**src/rtl/picomips_pkg.sv**
```systemverilog
// Shared types and encodings for the picoMIPS control path.
// Opcode layout: [5:4] class, [3] immediate select, [2:0] function/condition.
package picomips_pkg;

  typedef enum logic [1:0] {
    CLS_ALU    = 2'b00,
    CLS_BRANCH = 2'b01,
    CLS_MUL    = 2'b10,
    CLS_SYS    = 2'b11
  } opclass_t;

  typedef enum logic [1:0] {
    RUN      = 2'd0,
    MUL_WAIT = 2'd1,
    HALT     = 2'd2
  } fsm_state_t;

  localparam logic [5:0] OP_NOP  = 6'b000000;
  localparam logic [5:0] OP_BEQ  = 6'b010000;
  localparam logic [5:0] OP_BNE  = 6'b010001;
  localparam logic [5:0] OP_BLT  = 6'b010010;
  localparam logic [5:0] OP_BRA  = 6'b010011;
  localparam logic [5:0] OP_MUL  = 6'b100000;
  localparam logic [5:0] OP_MULI = 6'b101000;
  localparam logic [5:0] OP_HALT = 6'b111111;

  localparam int unsigned FLAG_Z = 0;
  localparam int unsigned FLAG_N = 1;
  localparam int unsigned FLAG_C = 2;
  localparam int unsigned FLAG_V = 3;

endpackage

```
**src/rtl/mul_sequencer.sv**
```systemverilog
// Loadable down-counter timing a multi-cycle multiply; done marks the final cycle.
module mul_sequencer #(
  parameter int unsigned MUL_CYCLES = 4
) (
  input  logic clk,
  input  logic reset,
  input  logic load,
  input  logic en,
  output logic done
);

  localparam int unsigned CNT_W = $clog2(MUL_CYCLES);

  logic [CNT_W-1:0] count_q;

  always_ff @(posedge clk) begin
    if (reset) begin
      count_q <= '0;
    end else if (load) begin
      count_q <= CNT_W'(MUL_CYCLES - 1);
    end else if (en && (count_q != '0)) begin
      count_q <= count_q - CNT_W'(1);
    end
  end

  assign done = (count_q == CNT_W'(1));

endmodule

```
**src/rtl/control_fsm.sv**
```systemverilog
// Stateful picoMIPS decoder: combinational controls from opcode, FSM state and the
// registered flags; adds multiply stall sequencing, HALT and a sticky illegal flag.
module control_fsm
  import picomips_pkg::*;
#(
  parameter int unsigned OPCODE_W   = 6,
  parameter int unsigned ALU_FUNC_W = 3,
  parameter int unsigned FLAG_W     = 4,
  parameter int unsigned MUL_CYCLES = 4
) (
  input  logic                  clk,
  input  logic                  reset,
  input  logic [OPCODE_W-1:0]   opcode,
  input  logic [FLAG_W-1:0]     alu_flags,
  output logic                  imm,
  output logic [ALU_FUNC_W-1:0] alu_func,
  output logic                  w,
  output logic                  pc_incr,
  output logic                  pc_relbranch,
  output logic                  mul_start,
  output logic                  halted,
  output logic                  illegal
);

  fsm_state_t        state_q, state_d;
  logic [FLAG_W-1:0] flag_q;
  logic              illegal_q;
  logic              flag_load;
  logic              illegal_set;
  logic              mul_load;
  logic              mul_done;
  logic              unused_flags;
  opclass_t          op_class;

  logic                  imm_d, w_d, pc_incr_d, relbranch_d, mul_start_d;
  logic [ALU_FUNC_W-1:0] alu_func_d;

  assign op_class     = opclass_t'(opcode[5:4]);
  assign unused_flags = flag_q[FLAG_C];

  mul_sequencer #(
    .MUL_CYCLES (MUL_CYCLES)
  ) u_mul_sequencer (
    .clk   (clk),
    .reset (reset),
    .load  (mul_load),
    .en    (state_q == MUL_WAIT),
    .done  (mul_done)
  );

  always_ff @(posedge clk) begin
    if (reset) begin
      state_q   <= RUN;
      flag_q    <= '0;
      illegal_q <= 1'b0;
    end else begin
      state_q <= state_d;
      if (flag_load) flag_q <= alu_flags;
      if (illegal_set) illegal_q <= 1'b1;
    end
  end

  always_comb begin
    state_d     = state_q;
    imm_d       = 1'b0;
    alu_func_d  = '0;
    w_d         = 1'b0;
    pc_incr_d   = 1'b0;
    relbranch_d = 1'b0;
    mul_start_d = 1'b0;
    flag_load   = 1'b0;
    illegal_set = 1'b0;
    mul_load    = 1'b0;

    case (state_q)
      RUN: begin
        pc_incr_d = 1'b1;
        case (op_class)
          CLS_ALU: begin
            if (opcode[5:0] != OP_NOP) begin
              w_d        = 1'b1;
              imm_d      = opcode[3];
              alu_func_d = opcode[ALU_FUNC_W-1:0];
              flag_load  = 1'b1;
            end
          end
          CLS_BRANCH: begin
            // Condition reads the flag register, so a branch sees the previous ALU op.
            case (opcode[5:0])
              OP_BEQ:  relbranch_d = flag_q[FLAG_Z];
              OP_BNE:  relbranch_d = !flag_q[FLAG_Z];
              OP_BLT:  relbranch_d = flag_q[FLAG_N] ^ flag_q[FLAG_V];
              OP_BRA:  relbranch_d = 1'b1;
              default: illegal_set = 1'b1;
            endcase
          end
          CLS_MUL: begin
            if ((opcode[5:0] == OP_MUL) || (opcode[5:0] == OP_MULI)) begin
              imm_d       = opcode[3];
              alu_func_d  = opcode[ALU_FUNC_W-1:0];
              mul_start_d = 1'b1;
              pc_incr_d   = 1'b0;
              mul_load    = 1'b1;
              state_d     = MUL_WAIT;
            end else begin
              illegal_set = 1'b1;
            end
          end
          CLS_SYS: begin
            if (opcode[5:0] == OP_HALT) begin
              pc_incr_d = 1'b0;
              state_d   = HALT;
            end else begin
              illegal_set = 1'b1;
            end
          end
          default: illegal_set = 1'b1;
        endcase
      end
      MUL_WAIT: begin
        imm_d      = opcode[3];
        alu_func_d = opcode[ALU_FUNC_W-1:0];
        if (mul_done) begin
          w_d       = 1'b1;
          pc_incr_d = 1'b1;
          flag_load = 1'b1;
          state_d   = RUN;
        end
      end
      HALT: begin
        state_d = HALT;
      end
      default: state_d = RUN;
    endcase
  end

  // Datapath strobes are forced low while reset is held so a multiply in flight never writes.
  always_comb begin
    imm          = imm_d;
    alu_func     = alu_func_d;
    w            = w_d;
    pc_incr      = pc_incr_d;
    pc_relbranch = relbranch_d;
    mul_start    = mul_start_d;
    if (reset) begin
      imm          = 1'b0;
      alu_func     = '0;
      w            = 1'b0;
      pc_incr      = 1'b0;
      pc_relbranch = 1'b0;
      mul_start    = 1'b0;
    end
  end

  assign halted  = (state_q == HALT);
  assign illegal = illegal_q;

endmodule

```
**config.mk**
```make
export PLATFORM = asap7
export DESIGN_NAME = control_fsm
export DESIGN_NICKNAME = d
export VERILOG_FILES = /design/src/rtl/picomips_pkg.sv /design/src/rtl/mul_sequencer.sv /design/src/rtl/control_fsm.sv
export SDC_FILE = /design/constraint.sdc
export NUM_CORES = 1
export LEC_CHECK = 0
export ABC_AREA = 1
export BUFFER_PORTS_ARGS = -buffer_cell BUFx3_ASAP7_75t_R
export CAP_MARGIN = 20
export CORE_MARGIN = 1
export CORE_UTILIZATION = 43
export CORNER = TC
export DETAILED_ROUTE_END_ITERATION = 16
export PLACE_DENSITY = 0.7
export REMOVE_ABC_BUFFERS = 1
export SYNTH_ARGS = -nofsm -noshare
export SYNTH_HDL_FRONTEND = slang
export SYNTH_SLANG_ARGS = --single-unit
```
**constraint.sdc**
```tcl
# times in ps, capacitances in fF
create_clock -name clk -period 250 [get_ports clk]
set_input_delay 62.5 -clock clk [delete_from_list [all_inputs] [get_ports clk]]
set_output_delay 62.5 -clock clk [all_outputs]
set_load 0.5 [all_outputs]
```
==> flow_metrics.py, run 1 <==
metrics = {
    "setup_path": {
        "cp_top_family": "simple AND/OR/NAND/NOR gates",
        "setup.worst_path.class": "flop to primary output",
        "max_stage_delay_ps": 73,
        "cp-start-kind": "flop",
        "worst_r2r_path_depth": 5,
        "cpMaxStageDelayCell": "DFFHQNx2",
        "endpoint_kind": "primary output",
        "cp_max_fo": 5,
        "r2r-start": "state_q[1]$_SDFFE_PP0P_",
        "ff2ff_setup_slack_ps": 35,
        "worst_ep_required_time_ps": 188,
        "crit_buf_inv": 1,
        "timing.rr.end": "state_q[1]$_SDFFE_PP0P_",
        "crit_path_cell_trace": "NAND2x2, OR3x1, OAI21x1, AND2x2, BUFx3",
        "cp.arrival_ps": 221,
    },
    "clocking": {
        "path_clk_slew_ps": 18,
        "cts_buffers": 3,
        "cts_tree": "built",
        "cts_num_sinks": 8,
        "postCtsHoldBufs": 0,
        "h-tree-depth": 1,
        "clockBufferDepth": 2,
        "insertion_delay_ps": 39,
        "root_buffer": "BUFx2",
    },
    "detailed_routing": {
        "vias": 912,
        "ant_nets": 0,
        "wl_per_cell_um": 1.18,
        "first_pass_iters": 2,
        "wl_um": 203,
        "viasPerCell": 5.30,
        "drt_iter0_drc": 15,
        "drc": 0,
    },
    "cells_and_area": {
        "final_nets": 150,
        "mostFrequentLayoutCells": "BUFx3 (41), NOR2x1 (12), INVx1 (10), AOI21x1 (10), OAI21x1 (9)",
        "area_growth_pct": 46.8,
        "final_common_cell": "BUFx3",
        "drive_gt1_share_pct": 52.2,
        "num_antenna_cells": 0,
    },
    "global_routing": {
        "grt_pass1_vias": 908,
        "gr-usage-all-layers_pct": 5.77,
        "grt_pass1_wl_um": 359,
        "grt_max_degree": 9,
        "grt_overflow_total": 0,
    },
    "worst_hold_path": {
        "holdPathEnd": "flag_q[1]$_SDFFE_PP0P_",
        "whs_path_depth": 3,
        "hold_path_startpoint": "alu_flags[1]",
        "hp-class": "primary input to flop",
    },
    "power": {
        "ir_drop_v": 0.00358,
        "p_per_area_nw_per_um2": 9420,
        "p_leak_nw": 15.2,
        "fin_total_pwr_mw": 0.146,
    },
    "synth": {
        "synth-seq-cells": 8,
        "yosys-top-cells-area": "DFFHQNx1 (22%), AOI21x1 (11%), NOR2x1 (11%)",
        "syn_area_per_cell_um2": 0.113,
        "synth_top_area_cell": "DFFHQNx1",
        "synthCells": 93,
        "ys_types": 24,
        "synth-seq-area-share_pct": 22.1,
        "syn_area_um2": 10.5,
        "synth.top_cell.area_share_pct": 22.1,
        "ys_warn_count": 1,
    },
    "timing": {
        "fmaxAchievable_ghz": 3.53,
        "slew_viol_final": 0,
        "setup_viol": 9,
        "finClkSkew_ps": 2.64,
        "min_period_ps": 283,
        "rsz0062_at_grt": "yes",
        "fin_setup_tns_ps": -207,
        "hold_violations": 0,
        "period_share_pct": 113,
        "tightest_slew_ps": 47.5,
        "setup_ws_ps": -33.2,
        "slew_headroom_pct": 85.2,
    },
    "placed_design": {
        "io_buffers": 20,
        "dpl.hpwl_um": 175,
        "place.gp.congestion": 0.480,
        "post-place-ws_ps": -19.9,
    },
    "floorplanning": {
        "initial_core_util_pct": 44.1,
        "die-width_um": 6.95,
        "die_h_um": 6.95,
        "die_area_um2": 48.3,
        "ioPinCount": 22,
        "rows": 18,
        "design.core.area_um2": 23.9,
    },
    "run": {
        "drv_cap": 0,
    },
    "run_status": {
        "violations": "setup timing",
        "status": "finished with violations",
    },
}
-- worst reg2reg max path, stage delays in order (launching register included) --
cell and delay (ps):
DFFHQNx2 76, NAND2x2 30, NOR2x1 24, BUFx3 26, AOI21x1 16, AND4x1 33
-- timing repair --
| item | CTS | global route |
|---|---|---|
| resized for setup | 4 | 3 |
| cloned | 0 | 0 |
| setup endpoints to repair | 8 | 9 |
| pin swaps | 4 | 2 |
| setup buffers | 2 | 0 |
-- cell type report --
type,instances,area [um^2]
Multi-Input combinational cell,67,7.17
Sequential cell,8,2.36
Timing Repair Buffer,43,3.88
Clock buffer,3,0.219
Tap cell,36,1.05
Inverter,15,0.787
Fill cell,135,8.41
-- through the flow --
step / util (%) / hold slack [ps] / instances / instance area [um^2]
global route: 64.8 / 39.2 / 172 / 15.5
global placement: 62.3 / 65.5 / 167 / 14.9
finish: 64.8 / 40.5 / 172 / 15.5
floorplan: - / 57.2 / 90 / 10.2
detailed placement: 62.3 / 67.5 / 167 / 14.9
CTS: 64.3 / 39.8 / 172 / 15.4
-- logic make-up (layout without fill, tap and decap cells) --
family	count (synthesis)	in the layout	share of synthesized area (%)
XOR/XNOR	1	1	1.52
AND/OR/NAND/NOR	39	39	36.8
flip-flops	8	8	22.1
buffers and inverters	18	61	10.4
AO/OA/AOI/OAI	27	27	29.2
-- per-layer routing --
metal	part of all wire (%)	global-route usage, %	wire (um)	vias up
M7	0	0	0	-
M6	0	0	0	0
M3	47	10.9	96	41
M1	-	-	-	391
M4	6.9	1.87	14	18
M2	40	12.4	82	462
M5	4.9	3.22	10	0
-- report_power, final --
part	total [mW]	internal (mW)	switching, mW
Clock	0.0264	0.0123	0.0141
Sequential	0.0478	0.0439	0.00391
Combinational	0.0715	0.0361	0.0353
Total	0.146	0.0923	0.0534
-- cell usage after synthesis --
cell and number:
INVx4 2, AND2x2 3, NAND2x1 4, OA21x2 5, BUFx6f 1, DFFHQNx1 8, OR3x1 3, AND3x1 7
AO21x1 1, OR4x2 1, NOR2x2 2, INVx1 10, BUFx2 1, AOI21x1 10, AOI22x1 1, BUFx3 1
OA211x2 1, XOR2x2 1, OAI21x1 9, NAND3x1 1, INVx2 3, NOR2x1 13, AND4x1 1, NAND2x2 4
-- worst max-delay path by stage --
stage,startpoint,slack (ps),end,depth (start not counted)
after floorplan,opcode[2],0.006,mul_start,3
after global placement,opcode[2],-21,imm,7
after detailed placement,opcode[2],-20,imm,7
after CTS,state_q[1]$_SDFFE_PP0P_,-34,w,6
after global routing,state_q[1]$_SDFFE_PP0P_,-42,w,6
final,state_q[1]$_SDFFE_PP0P_,-33,w,5
-- registers in the layout (all words and copies together), names as in the netlist --
name	cells
state_q	2
u_mul_sequencer.count_q	2
illegal	1
flag_q	3
(Power assumes the default switching activity.)
==> run 2, diff against run 1 <==
Settings changed: ABC_AREA 1 to unset, PLACE_DENSITY 0.7 to 0.69.
Clock period 250 ps to 290 ps, I/O delays scaled along.
==> run 2 against run 1 <==
  * The run now ends clean
  * Synthesized cell count shrank 17%
  * Utilization shrank 0.29 points
  * Largest power group is now registers
  * Clock skew shrank 0.29 ps
  * Worst hold slack gained 9.9 ps
  * Setup slack gained 34 ps
  * First-iteration DRC count shrank 40%
  * Synthesized area shrank 18%
==> flow_metrics.py, run 2 <==
metrics = {
    "clocking": {
        "h-tree-depth": 1,
        "root_buffer": "BUFx2",
        "cts_num_sinks": 8,
        "cts-resized-gates": 0,
        "cts_buffers": 3,
        "insertion_delay_ps": 38,
        "postCtsHoldBufs": 0,
        "path_clk_slew_ps": 16,
        "cts_tree": "built",
        "clockBufferDepth": 2,
    },
    "synth": {
        "synth-seq-cells": 8,
        "synth.top_cell.area_share_pct": 26.8,
        "synthCells": 77,
        "synth_top_area_cell": "DFFHQNx1",
        "ys_types": 23,
        "syn_area_per_cell_um2": 0.113,
        "synth-seq-area-share_pct": 26.8,
        "yosysMostFrequentCell": "INVx1",
        "ys_warn_count": 1,
        "syn_area_um2": 8.69,
        "synth_common_cells": "INVx1 (11), OR3x1 (9), DFFHQNx1 (8), OA211x2 (6)",
        "yosys-top-cells-area": "DFFHQNx1 (27%), OR3x1 (9.1%), OA211x2 (8.1%)",
        "synth_top_flop_cell": "DFFHQNx1",
        "synth-async-reset-ratio_pct": 0,
    },
    "cells_and_area": {
        "largest_register_ffs": 3,
        "final_common_cell": "BUFx3",
        "mostFrequentLayoutCells": "BUFx3 (32), INVx1 (11), OR3x1 (9), DFFHQNx1 (8), OA211x2 (6)",
        "top_regs": "flag_q x3, state_q x2, u_mul_sequencer.count_q x2",
        "num-fill-cells": 119,
        "area_growth_pct": 41.9,
        "final_nets": 123,
        "num_antenna_cells": 0,
        "largest-register": "flag_q",
        "drive_gt1_share_pct": 49.5,
    },
    "setup_path": {
        "cp_num_cells": 5,
        "cpMaxStageDelayCell": "DFFHQNx1",
        "crit_path_cell_trace": "BUFx3, AND4x2, NOR2x1, NOR2x1, BUFx3",
        "ff2ff_setup_slack_ps": 84,
        "worstSetupEndpoint": "w",
        "cp_max_fo": 4,
        "crit_start": "state_q[0]$_SDFFE_PP0P_",
        "crit_buf_inv": 2,
        "worst_ep_required_time_ps": 218,
        "timing.rr.end": "flag_q[3]$_SDFFE_PP0P_",
        "setup.worst_path.class": "flop to primary output",
        "r2r-start": "state_q[0]$_SDFFE_PP0P_",
        "cp_top_family": "simple AND/OR/NAND/NOR gates",
        "endpoint_kind": "primary output",
        "max_stage_delay_ps": 65,
        "cp.arrival_ps": 216,
        "worst_r2r_path_depth": 5,
        "cp-start-kind": "flop",
    },
    "placed_design": {
        "post-place-ws_ps": 8.26,
        "dpl.hpwl_um": 142,
        "io_buffers": 20,
        "place.gp.congestion": 0.474,
    },
    "power": {
        "ir_drop_v": 0.00168,
        "p_leak_nw": 12.4,
        "p_per_area_nw_per_um2": 6620,
    },
    "floorplanning": {
        "die-width_um": 6.50,
        "ioPinCount": 22,
        "die_area_um2": 42.2,
        "design.core.area_um2": 19.1,
        "die_h_um": 6.50,
        "rows": 16,
        "initial_core_util_pct": 45.4,
    },
    "global_routing": {
        "grt_pass1_wl_um": 309,
        "grt_pass1_vias": 785,
        "gr-usage-all-layers_pct": 5.78,
        "grt_max_degree": 8,
        "grt_overflow_total": 0,
    },
    "timing": {
        "setup_viol": 0,
        "slew_headroom_pct": 87.0,
        "fin_setup_tns_ps": 0,
        "slew_viol_final": 0,
        "min_period_ps": 289,
        "fmaxAchievable_ghz": 3.46,
        "hold_violations": 0,
        "rsz0062_at_grt": "yes",
        "setup_ws_ps": 1.12,
        "tightest_slew_ps": 41.7,
        "finClkSkew_ps": 2.34,
        "period_share_pct": 99.6,
    },
    "detailed_routing": {
        "first_pass_iters": 2,
        "drc": 0,
        "wl_um": 191,
        "ant_nets": 0,
        "drt_iter0_drc": 9,
        "wl_per_cell_um": 1.35,
        "vias": 832,
        "viasPerCell": 5.90,
    },
    "worst_hold_path": {
        "hp-class": "primary input to flop",
    },
    "run_status": {
        "status": "finished clean",
    },
    "run": {
        "drv_cap": 0,
    },
}
## run 2: through the flow
| stage | util (%) | instance area, um^2 | instances | power [mW] | hold WS [ps] |
|---|---|---|---|---|---|
| global placement | 60.1 | 11.5 | 131 | 0.0599 | 61.6 |
| detailed placement | 60.1 | 11.5 | 131 | 0.0600 | 61.9 |
| floorplan | - | 8.38 | 74 | 0.0500 | 58.7 |
| finish | 64.5 | 12.3 | 141 | 0.0816 | 50.3 |
| global route | 64.5 | 12.3 | 141 | 0.0843 | 50.7 |
| CTS | 64.0 | 12.2 | 140 | 0.0817 | 50.0 |
## run 2: worst min path at each step
stage	slack, ps	to	cells after the start	start
floorplan	59	illegal$_SDFFE_PP0P_	1	illegal$_SDFFE_PP0P_
global placement	62	illegal$_SDFFE_PP0P_	1	illegal$_SDFFE_PP0P_
detailed placement	62	illegal$_SDFFE_PP0P_	1	illegal$_SDFFE_PP0P_
CTS	50	illegal$_SDFFE_PP0P_	2	reset
global route	51	illegal$_SDFFE_PP0P_	2	reset
finish	50	illegal$_SDFFE_PP0P_	2	reset
## run 2: cells by family (layout without fill, tap and decap cells)
group | after synthesis | in the layout | share of synthesized area, %
simple gates | 37 | 37 | 40.3
buf+inv | 14 | 46 | 9.06
xor+xnor | 2 | 2 | 3.69
flops | 8 | 8 | 26.8
compound gates | 16 | 16 | 20.1
## run 2: metal layers
metal / global-route usage (%) / up-vias / wire [um]
M1: - / 337 / -
M2: 12.3 / 419 / 73
M3: 10.6 / 63 / 87
M4: 2.40 / 13 / 20
M5: 3.18 / 0 / 9
M6: 0 / 0 / 0
M7: 0 / - / 0
## run 2: report_power, final
| part | internal (mW) | leakage [nW] | switching (mW) |
|---|---|---|---|
| Sequential | 0.0349 | 1.78 | 0.00131 |
| Combinational | 0.0138 | 10.4 | 0.00984 |
| Clock | 0.0106 | 0.205 | 0.0112 |
## run 2: what timing repair did
item | 4_1_cts | 5_1_grt
pin swaps | 5 | 3
setup endpoints to repair | 5 | 5
setup buffers | 6 | 1
hold endpoints to repair | 0 | 0
## run 2: final cells by class
class / count / area [um^2] / share of cell area [%]
Multi-Input combinational cell: 55 / 5.57 / 45.2
Timing Repair Buffer: 32 / 2.80 / 22.7
Inverter: 11 / 0.481 / 3.90
Tap cell: 32 / 0.933 / 7.56
Clock buffer: 3 / 0.219 / 1.77
Sequential cell: 8 / 2.33 / 18.9
==> run 3, diff against run 2 <==
Settings changed: GPL_TIMING_DRIVEN set to 0.
==> run 3 against run 2 <==
  * The run now ends with setup timing unresolved
  * Utilization is 1.4 points lower
  * Wire length fell by 4.2%
  * Fmax shrank 2.1%
  * Die area stayed put
  * Total power shrank 0.88%
  * Flip-flop and latch count is the same
  * Non-clock buffer count is 5 lower
  * Final cell count fell by 3.5%
  * Setup slack got worse by 6.3 ps
  * Critical path depth did not move
  * First-iteration DRC count fell by 44%
  * Worst hold slack got worse by 0.60 ps
==> flow_metrics.py, run 3 (synthesis gave the netlist of run 2 again) <==
metrics = {
    "cells_and_area": {
        "mostFrequentLayoutCells": "BUFx3 (26), INVx1 (10), OR3x1 (9), OA211x2 (6), DFFHQNx1 (6)",
        "fin_area_um2": 12.1,
        "top_regs": "flag_q x3, state_q x2, u_mul_sequencer.count_q x2",
        "largest_register_ffs": 3,
        "area_growth_pct": 38.8,
        "num_antenna_cells": 0,
        "final_common_cell": "BUFx3",
        "largest-register": "flag_q",
        "final_cells": 136,
        "utilization_pct": 63.0,
        "final_nets": 118,
        "drive_gt1_share_pct": 51.0,
    },
    "run": {
        "drv_cap": 0,
    },
    "timing": {
        "min_period_ps": 295,
        "hold_violations": 0,
        "setup_viol": 2,
        "finClkSkew_ps": 1.81,
        "rsz0062_at_grt": "yes",
        "fin_setup_tns_ps": -9.51,
        "tightest_slew_ps": 52.2,
        "fmaxAchievable_ghz": 3.39,
        "setup_ws_ps": -5.14,
        "slew_headroom_pct": 83.7,
        "period_share_pct": 102,
        "slew_viol_final": 0,
    },
    "clocking": {
        "cts_buffers": 3,
        "root_buffer": "BUFx2",
        "insertion_delay_ps": 38,
        "cts_num_sinks": 8,
        "clockBufferDepth": 2,
        "path_clk_slew_ps": 16,
        "h-tree-depth": 1,
        "cts_tree": "built",
    },
    "global_routing": {
        "grt_pass1_vias": 798,
        "grt_pass1_wl_um": 315,
        "grt_max_degree": 10,
        "grt_overflow_total": 0,
        "gr-usage-all-layers_pct": 5.81,
    },
    "run_status": {
        "status": "finished with violations",
        "violations": "setup timing",
    },
    "detailed_routing": {
        "viasPerCell": 5.88,
        "wl_per_cell_um": 1.35,
        "wl_um": 183,
        "wl_m2_um": 74,
        "first_pass_iters": 2,
        "ant_nets": 0,
        "drc": 0,
        "wl_m4_um": 13,
        "m3_length_um": 85,
        "drt_iter0_drc": 5,
        "vias": 799,
    },
    "floorplanning": {
        "rows": 16,
        "die_h_um": 6.50,
        "die-width_um": 6.50,
        "design.core.area_um2": 19.1,
        "die_area_um2": 42.2,
        "initial_core_util_pct": 45.4,
        "ioPinCount": 22,
    },
    "power": {
        "ir_drop_v": 0.00171,
        "p_leak_nw": 12.0,
        "p_per_area_nw_per_um2": 6710,
        "fin_total_pwr_mw": 0.0809,
    },
    "worst_hold_path": {
        "hp-class": "primary input to flop",
    },
    "setup_path": {
        "setup.worst_path.class": "flop to primary output",
        "cp.arrival_ps": 223,
        "endpoint_kind": "primary output",
        "cp_max_fo": 4,
        "cp-start-kind": "flop",
        "worst_ep_required_time_ps": 218,
    },
    "placed_design": {
        "placed_cells": 126,
        "io_buffers": 20,
        "dpl_cell_area_um2": 11.1,
        "place.gp.congestion": 0.468,
        "dpl.hpwl_um": 135,
    },
}
[run 3: cell count changes in the layout (fill, tap and decap cells not counted), sizes merged]
cell | before | now
BUF | 35 | 30
[run 3: critical path: stages, from the launching register on]
cell and delay, ps:
DFFHQNx2 72, NAND2x1 21, OR2x2 27, NOR2x1 11
OA211x2 35, BUFx3 18
[run 3: cell type report]
cell class / count / area [um^2]
Fill cell: 131 / 7.07
Sequential cell: 8 / 2.36
Multi-Input combinational cell: 55 / 5.63
Tap cell: 32 / 0.933
Timing Repair Buffer: 27 / 2.42
Clock buffer: 3 / 0.219
Inverter: 11 / 0.496
[run 3: timing repair]
action / 4_1_cts / 5_1_grt
gates resized for setup: 4 / 1
hold endpoints to repair: 0 / 0
setup buffers: 7 / 0
hold buffers: 0 / 0
setup endpoints to repair: 7 / 6
pin swaps: 4 / 5
[run 3: report_power, final]
| group | internal (mW) | total, mW | switching (mW) |
|---|---|---|---|
| sequential | 0.0349 | 0.0363 | 0.00136 |
| clock | 0.0106 | 0.0216 | 0.0110 |
| combinational | 0.0133 | 0.0230 | 0.00969 |
[run 3: final timing paths]
path	startpoint	end	slack [ps]	cells past startpoint
setup reg to reg	state_q[1]$_SDFFE_PP0P_	u_mul_sequencer.count_q[0]$_SDFFE_PP0P_	90	6
setup / recovery	state_q[0]$_SDFFE_PP0P_	pc_relbranch	-5	5
hold reg to reg	illegal$_SDFFE_PP0P_	illegal$_SDFFE_PP0P_	62	1
hold / removal	reset	illegal$_SDFFE_PP0P_	50	2
[run 3: routing by layer]
| metal | part of all wire (%) | up-vias | GRT usage (%) |
|---|---|---|---|
| M1 | - | 327 | - |
| M2 | 40 | 408 | 11.9 |
| M3 | 46 | 49 | 11.0 |
| M6 | 0 | 0 | 0 |
| M7 | 0 | - | 0 |
| M5 | 5.5 | 0 | 3.48 |
| M4 | 7.1 | 15 | 2.20 |
[run 3: through the flow]
step                hold WS, ps  setup WS (ps)
floorplan                  58.7           36.4
global placement           61.4           2.21
detailed placement         62.1           2.12
CTS                        49.2          -6.19
global route               48.7          -14.2
finish                     49.7          -5.14
